===== src/rtl/fwd_arb_rr.sv =====
// fwd_arb_rr: round-robin forwarding arbiter between N packetfilter cores and one forwarder.
//   clk, rst (async, active-low)
//   forwarder side: addr, rd_en, done, ack in; rd_data, rd_data_vld, byte_len, rdy out
//   core side: core_en, fwd_rd_data, fwd_rd_data_vld, fwd_byte_len, rdy_for_fwd in;
//              fwd_addr, fwd_rd_en, fwd_done, rdy_for_fwd_ack out
//   status: sel_idx (current/last granted core), busy (grant held)
module fwd_arb_rr #(
    parameter int N                 = 4,
    parameter int SN_FWD_ADDR_WIDTH = 8,
    parameter int SN_FWD_DATA_WIDTH = 64,
    parameter int PLEN_WIDTH        = 32,
    parameter int MUX_LAT           = 0,
    localparam int IDX_W            = (N > 1) ? $clog2(N) : 1
) (
    input  logic                           clk,
    input  logic                           rst,
    input  logic [SN_FWD_ADDR_WIDTH-1:0]   addr,
    input  logic                           rd_en,
    output logic [SN_FWD_DATA_WIDTH-1:0]   rd_data,
    output logic                           rd_data_vld,
    output logic [PLEN_WIDTH-1:0]          byte_len,
    input  logic                           done,
    output logic                           rdy,
    input  logic                           ack,
    input  logic [N-1:0]                   core_en,
    output logic [SN_FWD_ADDR_WIDTH-1:0]   fwd_addr,
    output logic [N-1:0]                   fwd_rd_en,
    input  logic [N*SN_FWD_DATA_WIDTH-1:0] fwd_rd_data,
    input  logic [N-1:0]                   fwd_rd_data_vld,
    input  logic [N*PLEN_WIDTH-1:0]        fwd_byte_len,
    output logic [N-1:0]                   fwd_done,
    input  logic [N-1:0]                   rdy_for_fwd,
    output logic [N-1:0]                   rdy_for_fwd_ack,
    output logic [IDX_W-1:0]               sel_idx,
    output logic                           busy
);
    localparam int W = SN_FWD_DATA_WIDTH;
    localparam int L = PLEN_WIDTH;

    typedef enum logic {IDLE, BUSY} state_t;

    state_t                r_state, w_next;
    logic [IDX_W-1:0]      r_sel, r_last;
    logic [N-1:0]          w_elig, w_sel_oh, w_cand_oh;
    logic [IDX_W-1:0]      w_hi, w_lo, w_cand;
    logic                  w_hi_found, w_grant;
    logic [W-1:0]          w_d0;
    logic [L-1:0]          w_l0;
    logic                  w_v0;

    assign w_elig  = rdy_for_fwd & core_en;
    assign w_grant = rdy && ack;

    // Rotating search: lowest eligible index above last_grant, else wrap to lowest eligible.
    // The loop runs high-to-low so the final assignment is the lowest qualifying index.
    always_comb begin
        w_hi       = '0;
        w_lo       = '0;
        w_hi_found = 1'b0;
        w_sel_oh   = '0;
        w_d0       = '0;
        w_l0       = '0;
        w_v0       = 1'b0;
        for (int i = N - 1; i >= 0; i--) begin
            if (w_elig[i] && IDX_W'(i) > r_last) begin
                w_hi       = IDX_W'(i);
                w_hi_found = 1'b1;
            end
            if (w_elig[i])
                w_lo = IDX_W'(i);
            if (IDX_W'(i) == r_sel) begin
                w_sel_oh[i] = 1'b1;
                w_d0        = fwd_rd_data[i*W +: W];
                w_l0        = fwd_byte_len[i*L +: L];
                w_v0        = fwd_rd_data_vld[i];
            end
        end
        w_cand = w_hi_found ? w_hi : w_lo;
        for (int i = 0; i < N; i++)
            w_cand_oh[i] = IDX_W'(i) == w_cand;
    end

    always_ff @(posedge clk or negedge rst) begin
        if (!rst) begin
            r_state <= IDLE;
            r_sel   <= '0;
            r_last  <= IDX_W'(N - 1);
        end else begin
            r_state <= w_next;
            if (r_state == IDLE && w_grant)
                r_sel <= w_cand;
            if (r_state == BUSY && done)
                r_last <= r_sel;
        end
    end

    always_comb begin
        w_next = r_state;
        if (r_state == IDLE && w_grant)
            w_next = BUSY;
        else if (r_state == BUSY && done)
            w_next = IDLE;
    end

    // rst gates rdy directly so no ack escapes while reset is held with cores ready.
    always_comb begin
        busy            = r_state == BUSY;
        rdy             = rst && r_state == IDLE && |w_elig;
        rdy_for_fwd_ack = (rdy && ack) ? w_cand_oh : '0;
        fwd_rd_en       = (busy && rd_en) ? w_sel_oh : '0;
        fwd_done        = (busy && done) ? w_sel_oh : '0;
        fwd_addr        = addr;
        sel_idx         = r_sel;
    end

    generate
        if (MUX_LAT == 0) begin : g_comb
            assign rd_data     = w_d0;
            assign byte_len    = w_l0;
            assign rd_data_vld = w_v0 && busy;
        end else begin : g_pipe
            logic [W-1:0] r_d [MUX_LAT];
            logic [L-1:0] r_l [MUX_LAT];
            logic         r_v [MUX_LAT];
            always_ff @(posedge clk or negedge rst) begin
                if (!rst) begin
                    r_d <= '{default: '0};
                    r_l <= '{default: '0};
                    r_v <= '{default: 1'b0};
                end else begin
                    r_d[0] <= w_d0;
                    r_l[0] <= w_l0;
                    r_v[0] <= w_v0 && busy;
                    for (int s = 1; s < MUX_LAT; s++) begin
                        r_d[s] <= r_d[s-1];
                        r_l[s] <= r_l[s-1];
                        r_v[s] <= r_v[s-1];
                    end
                end
            end
            assign rd_data     = r_d[MUX_LAT-1];
            assign byte_len    = r_l[MUX_LAT-1];
            assign rd_data_vld = r_v[MUX_LAT-1];
        end
    endgenerate
endmodule


===== config.mk =====
export PLATFORM = asap7
export DESIGN_NAME = fwd_arb_rr
export DESIGN_NICKNAME = d
export VERILOG_FILES = /design/src/rtl/fwd_arb_rr.sv
export SDC_FILE = /design/constraint.sdc
export NUM_CORES = 1
export LEC_CHECK = 0
export BUFFER_PORTS_ARGS = -buffer_cell BUFx2_ASAP7_75t_R
export CAP_MARGIN = 20
export CORE_AREA = 0.5 0.5 17.5 17.7
export CORNER = WC
export CTS_BUF_LIST = BUFx2_ASAP7_75t_R
export DETAILED_ROUTE_END_ITERATION = 7
export DIE_AREA = 0 0 18 18.2
export HOLD_SLACK_MARGIN = 5.0
export PLACE_DENSITY_LB_ADDON = 0.3
export SETUP_SLACK_MARGIN = 10.0
export SLEW_MARGIN = 10
export SYNTH_ARGS = -nofsm -noshare
export SYNTH_HDL_FRONTEND = slang
export SYNTH_SLANG_ARGS = --single-unit

===== constraint.sdc =====
# times in ps, capacitances in fF
create_clock -name clk -period 410 [get_ports clk]
set_clock_uncertainty 10 [all_clocks]
set_input_delay 41 -clock clk [delete_from_list [all_inputs] [get_ports clk]]
set_output_delay 41 -clock clk [all_outputs]
set_load 2 [all_outputs]

[Yosys cells after proc, flatten, opt, wreduce, memory -nomap -nowiden]
Index checks and enable logic that the tools add are counted.
Word-level totals
  bits in registers: 5
  output and inout port bits: 121
Cells by class
  muxes and demuxes: 32
  equality and inequality tests: 6
  reductions and logical operators: 14
  order comparisons: 3
  bitwise operators: 2
Operators with widths (number)
  2-to-1 mux 64 bit: 4
  2-to-1 mux 32 bit: 4
  2-to-1 mux 2 bit: 8
  2-to-1 mux 1 bit: 13
  2-to-1 mux 4 bit: 3
  logical AND 1 bit: 10
  == test 2 bit (first input constant): 4
  AND 4 bit: 1
  == test 1 x 2 -> 1 bit (first input constant): 2
  > comparator 2 bit (first input constant): 2
  zero test 2 bit: 2
  OR reduction 4 bit: 1
  > comparator 1 x 2 -> 1 bit (first input constant): 1
  nonzero test 2 bit: 1
  NOT 1 bit: 1

[Longest topological paths before layout]
Gate-level depths: netlist of the first run.
  depth in word-level cells: 8
  mapped depth: 6
  depth with buffers taken out: 4

[Worst setup path before layout of the first run]
Ideal clock, no wire load.
  path type: reg2out
  start: register r_sel[0] (netlist: sel_idx[0])
  end: output rd_data_vld
  stages on the path, launching flop included: 7
  data required time: 359.0 ps
  setup slack: 29.9 ps
  data arrival time: 329.1 ps
  path through: DFFASRHQNx1 -> BUFx3 -> AND2x2 -> AO21x1 -> OR2x2 -> OA211x2 -> BUFx2
On the way
  word-level cells in the longest chain between the ends: 6
  elaborated cells on any way between the ends: 9
RTL lines
  start, declared: RTL line 43  | logic [IDX_W-1:0] r_sel, r_last;
  start signal, assigned: RTL line 91  | r_sel <= w_cand;
  == test 2 bit: RTL line 71  | if (IDX_W'(i) == r_sel) begin
  2-to-1 mux 1 bit (3 in a row): RTL line 71
  2-to-1 mux 1 bit (*): RTL line 71
  logical AND 1 bit (*): RTL line 120  | assign rd_data_vld = w_v0 && busy;
  end, declared: RTL line 20  | output logic rd_data_vld,
Mark *: on every way between the ends. The rest lies on a longest branch, timed or not.

[Final worst setup path of the first run]
  start: register r_sel[0] (netlist: sel_idx[0])
  end: output byte_len[3]
On the way
  word-level cells in the longest chain between the ends: 5
  elaborated cells on any way between the ends: 8
RTL lines
  == test 2 bit: RTL line 71
  2-to-1 mux 32 bit (3 in a row): RTL line 71
  2-to-1 mux 32 bit (*): RTL line 71
  end, declared: RTL line 21  | output logic [PLEN_WIDTH-1:0] byte_len,
Marked as above.

==> flow_metrics.py, run 1 <==
metrics = {
    "floorplan": {
        "die_h_um": 18.2,
        "die_w_um": 18,
        "num_io_pins": 530,
        "num_rows": 63,
        "coreArea_um2": 288,
        "die_area_um2": 328,
        "initial_utilization_pct": 22.5,
    },
    "cells_and_area": {
        "syn_to_final_growth_pct": 94.6,
        "drive_gt1_share_pct": 80.8,
        "multi_input_area_um2": 60.9,
        "layout_commonest_cell": "BUFx2",
        "final-instance-count-excl-fill": 1366,
        "diodes": 0,
        "fin_nets": 1650,
        "seq_area_um2": 1.90,
        "fill_cells": 1523,
        "layout_common_cells": "430 x BUFx2, 195 x AO21x1, 132 x AND2x2, 110 x BUFx6f, 99 x OA21x2",
    },
    "synthesis": {
        "ys_seq_area_share_pct": 2.92,
        "synthSimpleGateAreaFrac_pct": 43.2,
        "synth.area.top_cells": "AND2x2 26%, AO21x1 26%, OA21x2 16%",
        "ys_ff_latch": 5,
        "post-synth-top-area-cell": "AND2x2",
        "synth_comb_area_leader": "compound AO/OA/AOI/OAI gates",
        "yosysUniqueCellTypes": 25,
        "postSynthCellCount": 710,
        "synth_warnings": 1,
        "syn_area_um2": 64.8,
        "yosys.area.top_type_share_pct": 26.4,
        "avgSynthCellArea_um2": 0.0913,
        "synth_xor_area_share_pct": 0,
        "synth_adder_area_share_pct": 0,
        "synth_compound_area_share_pct": 44.9,
    },
    "critical_path": {
        "r2r_start": "r_last[0]",
        "crit_start": "sel_idx[0]",
        "cp-start-kind": "flip-flop",
        "worstReg2RegEnd": "sel_idx[1]",
        "crit_path_end": "byte_len[3]",
        "arrival_ps": 420,
        "cp-end-kind": "primary output",
        "r2r_cells": 6,
        "cp.required_ps": 359,
        "path_class": "flip-flop to primary output",
        "cp_max_fo": 6,
        "reg2reg_slack_ps": 62,
    },
    "power_and_ir_drop": {
        "p_total_w": 0.00122,
        "p_leak_nw": 1860,
        "p_per_area_nw_per_um2": 9690,
        "irDropWorstVdd_v": 0.00344,
    },
    "clock_network": {
        "cts_tree": "done",
        "cts_num_sinks": 5,
        "cts_inserted_buffers": 3,
        "clock_latency_ps": 53,
        "htree_levels": 1,
        "clk_pin_slew_ps": 19,
        "cts_root_buf": "BUFx2",
        "cts_buffer_depth": 2,
    },
    "sta": {
        "drv_slew": 0,
        "max_freq_mhz": 2120,
        "fin_ws_ps": -61.3,
        "fin_crit_sh_pct": 115,
        "slew-limit-headroom_pct": 65.0,
        "rsz0062_at_grt": "yes",
        "period_minus_slack_ps": 471,
        "setup_viol": 101,
        "tightest_slew_ps": 112,
        "tns_ps": -5128,
        "hold_viol_final": 0,
        "whs_ps": 18.4,
    },
    "grt": {
        "grt_start_max_net_pins": 45,
        "use_m3_pct": 18.4,
        "busiest_layer": "M2",
        "grt_use_total_pct": 10.3,
        "gr-usage-m4_pct": 4.37,
        "gr-usage-m2_pct": 22.7,
        "grt_pass1_vias": 8557,
        "grt.overflow.total": 0,
        "grt_pass1_wl_um": 4320,
    },
    "drt": {
        "vias": 8908,
        "drt_first_pass_iters": 4,
        "drc": 0,
        "postRouteAntennaNets": 0,
        "drt_iter0_drc": 113,
        "wl_per_cell_um": 2.23,
        "vias_per_cell": 6.52,
        "wirelength_um": 3050,
    },
    "run_status": {
        "status": "finished with violations",
        "violations": "setup timing",
    },
    "placed_design": {
        "gp_congestion": 0.601,
        "hpwl_um": 2290,
        "dpl.cell_count": 1323,
        "port_buffers": 513,
    },
    "worst_hold_path": {
        "hold_class": "input port to flip-flop",
    },
    "run": {
        "drv_cap": 0,
    },
}
## synthesized netlist by cell type (all sizes together)
cell type,instances
TIEHI,1
DFFASRHQN,5
NOR3,2
AO21,195
OAI21,2
AO32,1
AOI21,1
NOR2,2
AO31,2
AND4,4
AOI22,1
OR2,97
INV,6
AND2,196
NAND2,8
AND3,7
BUF,74
NAND3,1
AO22,2
OA21,99
OA221,1
OA211,3
## worst min-delay path by stage
stage,depth (start not counted),from,slack (ps),end
after floorplan,0,rst,-12,r_last[0]
after global placement,1,rst,32,busy
after detailed placement,1,rst,32,busy
after CTS,3,done,18,busy
after global routing,3,done,18,busy
final,3,done,18,busy
## per-stage QoR
step | area, um2 | worst slack (ps) | utilization [%]
floorplan | 65.0 | 29.9 | -
CTS | 121 | -57.2 | 41.8
global route | 126 | -70.6 | 43.7
detailed placement | 106 | -9.28 | 36.6
finish | 126 | -61.3 | 43.7
global placement | 106 | -8.65 | 36.6
## area by class of cell
class / count / area share, %
repair buffers: 594 / 46.2
multi-input cells: 624 / 48.3
flip-flops and latches: 5 / 1.50
well taps: 126 / 2.91
clock buffers: 4 / 0.231
tie cells: 5 / 0.173
inverters: 6 / 0.474
repair inverters: 2 / 0.231
## kinds of logic (layout without fill, tap and decap cells)
logic type,after synthesis,in the layout
flip-flops,5,5
AND/OR/NAND/NOR,317,317
buffers and inverters,80,606
AO/OA/AOI/OAI,307,307
other,1,5
## routing by layer
metal  wire length (um)  part of all wire [%]
M2                 1050                    35
M3                 1250                    41
M4                  408                    13
M5                  323                    11
M6                   12                  0.39
M7                    0                     0
## sequential cells by signal (all words and copies together) (netlist names)
signal / count
r_last: 2
sel_idx: 2
busy: 1
## worst max-delay path: stages, from the launching register on
cell	delay (ps)
DFFASRHQNx1	90
BUFx6f	44
BUFx12f	35
BUFx12f	28
AND2x4	30
AO21x1	39
OR2x2	38
OA21x2	29
BUFx6f	27
## where the power goes
part	switching, W	total [W]	internal, W
registers	0.00000343	0.0000194	0.0000159
clock network	0.00000472	0.0000123	0.00000759
logic	0.000438	0.00119	0.000751
total	0.000446	0.00122	0.000775
## what timing repair did
| action | 4_1_cts | 5_1_grt |
|---|---|---|
| hold endpoints to repair | 6 | 0 |
| gates cloned | 17 | 3 |
| setup endpoints to repair | 108 | 107 |
| setup buffers | 12 | 4 |
| hold buffers | 3 | 0 |
| resized for setup | 282 | 98 |
| pin swaps | 22 | 49 |
Note: power is estimated with default switching activity, not from simulation.
==> run 2: changes to the inputs <==
--- a/config.mk
+++ b/config.mk
@@ -13,6 +13,7 @@
 export DETAILED_ROUTE_END_ITERATION = 7
 export DIE_AREA = 0 0 18 18.2
 export HOLD_SLACK_MARGIN = 5.0
+export MAX_ROUTING_LAYER = M5
 export PLACE_DENSITY_LB_ADDON = 0.3
 export SETUP_SLACK_MARGIN = 10.0
 export SLEW_MARGIN = 10
==> run 2 against run 1 <==
Effect of this change: the flow still finishes with violations (setup timing); combinational power is 10% lower; sequential power is essentially flat; utilization is 2.7 points lower; sequential share of layout area increased by 0.10 points; final cell count is 0.44% lower; non-clock buffer count is 4 lower; cell area decreased by 6.3%; clock-buffer cell count stayed put; critical path type unchanged; largest cell class unchanged; largest power group unchanged.
==> flow_metrics.py, run 2 (same netlist as run 1, synthesis figures left out) <==
metrics = {
    "sta": {
        "max_freq_mhz": 2060,
        "period_minus_slack_ps": 486,
        "hold_viol_final": 0,
        "slew-limit-headroom_pct": 68.1,
        "tightest_slew_ps": 102,
        "drv_slew": 0,
        "tns_ps": -5936,
        "rsz0062_at_grt": "yes",
        "whs_ps": 21.3,
        "setup_viol": 101,
        "fin_ws_ps": -76.5,
        "fin_crit_sh_pct": 119,
    },
    "cells_and_area": {
        "fin_area_um2": 118,
        "layout_common_cells": "460 x BUFx2, 195 x AO21x1, 179 x AND2x2, 99 x OA21x2, 97 x OR2x2",
        "fin_nets": 1644,
        "drive_gt1_share_pct": 80.6,
        "diodes": 0,
        "layout_commonest_cell": "BUFx2",
        "syn_to_final_growth_pct": 82.4,
        "final-instance-count-excl-fill": 1360,
    },
    "floorplan": {
        "die_h_um": 18.2,
        "initial_utilization_pct": 22.5,
        "num_rows": 63,
        "num_io_pins": 530,
        "die_area_um2": 328,
        "coreArea_um2": 288,
        "die_w_um": 18,
    },
    "grt": {
        "grt_pass1_vias": 8084,
        "grt_start_max_net_pins": 46,
        "grt.overflow.total": 0,
        "grt_pass1_wl_um": 4000,
        "grt_use_total_pct": 12.3,
    },
    "drt": {
        "vias_per_cell": 6.38,
        "wirelength_um": 2990,
        "drc": 0,
        "drt_first_pass_iters": 3,
        "postRouteAntennaNets": 0,
        "wl_per_cell_um": 2.20,
        "routed-wl-m3_um": 1150,
        "wl_m2_um": 1140,
        "drt_iter0_drc": 110,
        "vias": 8680,
        "wl_m4_um": 369,
    },
    "clock_network": {
        "cts_num_sinks": 5,
        "clk_pin_slew_ps": 19,
        "cts_root_buf": "BUFx2",
        "cts_inserted_buffers": 3,
        "clock_latency_ps": 52,
        "htree_levels": 1,
        "cts_tree": "done",
        "cts_buffer_depth": 2,
    },
    "run_status": {
        "violations": "setup timing",
        "status": "finished with violations",
    },
    "critical_path": {
        "cp-start-kind": "flip-flop",
        "arrival_ps": 435,
        "cp-end-kind": "primary output",
        "cp.required_ps": 359,
        "path_class": "flip-flop to primary output",
        "cp_max_fo": 8,
    },
    "placed_design": {
        "hpwl_um": 2300,
        "gp_congestion": 0.666,
        "dpl.cell_count": 1318,
        "place_area_um2": 105,
        "port_buffers": 513,
    },
    "power_and_ir_drop": {
        "irDropWorstVdd_v": 0.00315,
        "p_total_w": 0.00111,
        "p_per_area_nw_per_um2": 9350,
        "p_leak_nw": 1660,
    },
    "run": {
        "drv_cap": 0,
    },
    "worst_hold_path": {
        "hold_class": "input port to flip-flop",
    },
}
run 2: changes by cell type in the layout (fill, tap and decap cells not counted), sizes merged:
cell,delta
BUF,-4
CKINVDC,-1
INV,-1
run 2: final cells by class:
type                    instances  area [um2]
clock buffers                   4       0.292
repair buffers                590        53.6
multi-input cells             624        58.1
tie cells                       5       0.219
fillers                      1626         170
well taps                     126        3.67
inverters                       6       0.408
flip-flops and latches          5        1.90
run 2: stage by stage:
stage          util [%]  worst slack, ps
2_1_floorplan         -             29.9
3_3_place_gp       36.4            -12.7
3_5_place_dp       36.4            -12.4
4_1_cts            37.7            -71.7
5_1_grt            41.0            -88.3
6_report           41.0            -76.5
run 2: path summary, 6_finish.rpt:
kind / end / startpoint / slack (ps) / cells past startpoint
worst max-delay path: byte_len[12] / sel_idx[0] / -76 / 8
min in group asynchronous: r_last[1] / rst / 25 / 3
max in group asynchronous: r_last[0] / rst / 327 / 3
worst min-delay path: busy / done / 21 / 3
worst max register to register: r_last[0] / sel_idx[0] / 58 / 6
worst min register to register: busy / busy / 113 / 2
run 2: routing by layer:
metal	vias to the layer above	global-route usage [%]	part of all wire, %
M7	-	-	0
M6	0	-	0
M5	0	5.27	11
M4	355	3.71	12
M3	790	15.6	38
M2	4107	22.3	38
M1	3428	-	-
run 2: where the power goes:
group | leakage, nW | switching, W | internal [W]
clock | 3.77 | 0.00000444 | 0.00000759
combinational | 1640 | 0.000409 | 0.000664
sequential | 12.9 | 0.00000367 | 0.0000159
total | 1660 | 0.000417 | 0.000688
run 2: critical path, stage by stage, from the launching register on:
cell	delay, ps
DFFASRHQNx1	105
BUFx3	47
BUFx12f	35
BUFx6f	31
AND2x2	30
AO21x1	38
OR2x2	37
OA21x2	25
BUFx2	33
run 2: repair_timing:
item / 4_1_cts / 5_1_grt
hold buffers: 3 / 0
hold endpoints to repair: 6 / 0
setup buffers: 8 / 14
pin swaps: 13 / 20
gates cloned: 1 / 14
gates resized for setup: 61 / 178
endpoints found under the setup margin: 107 / 106
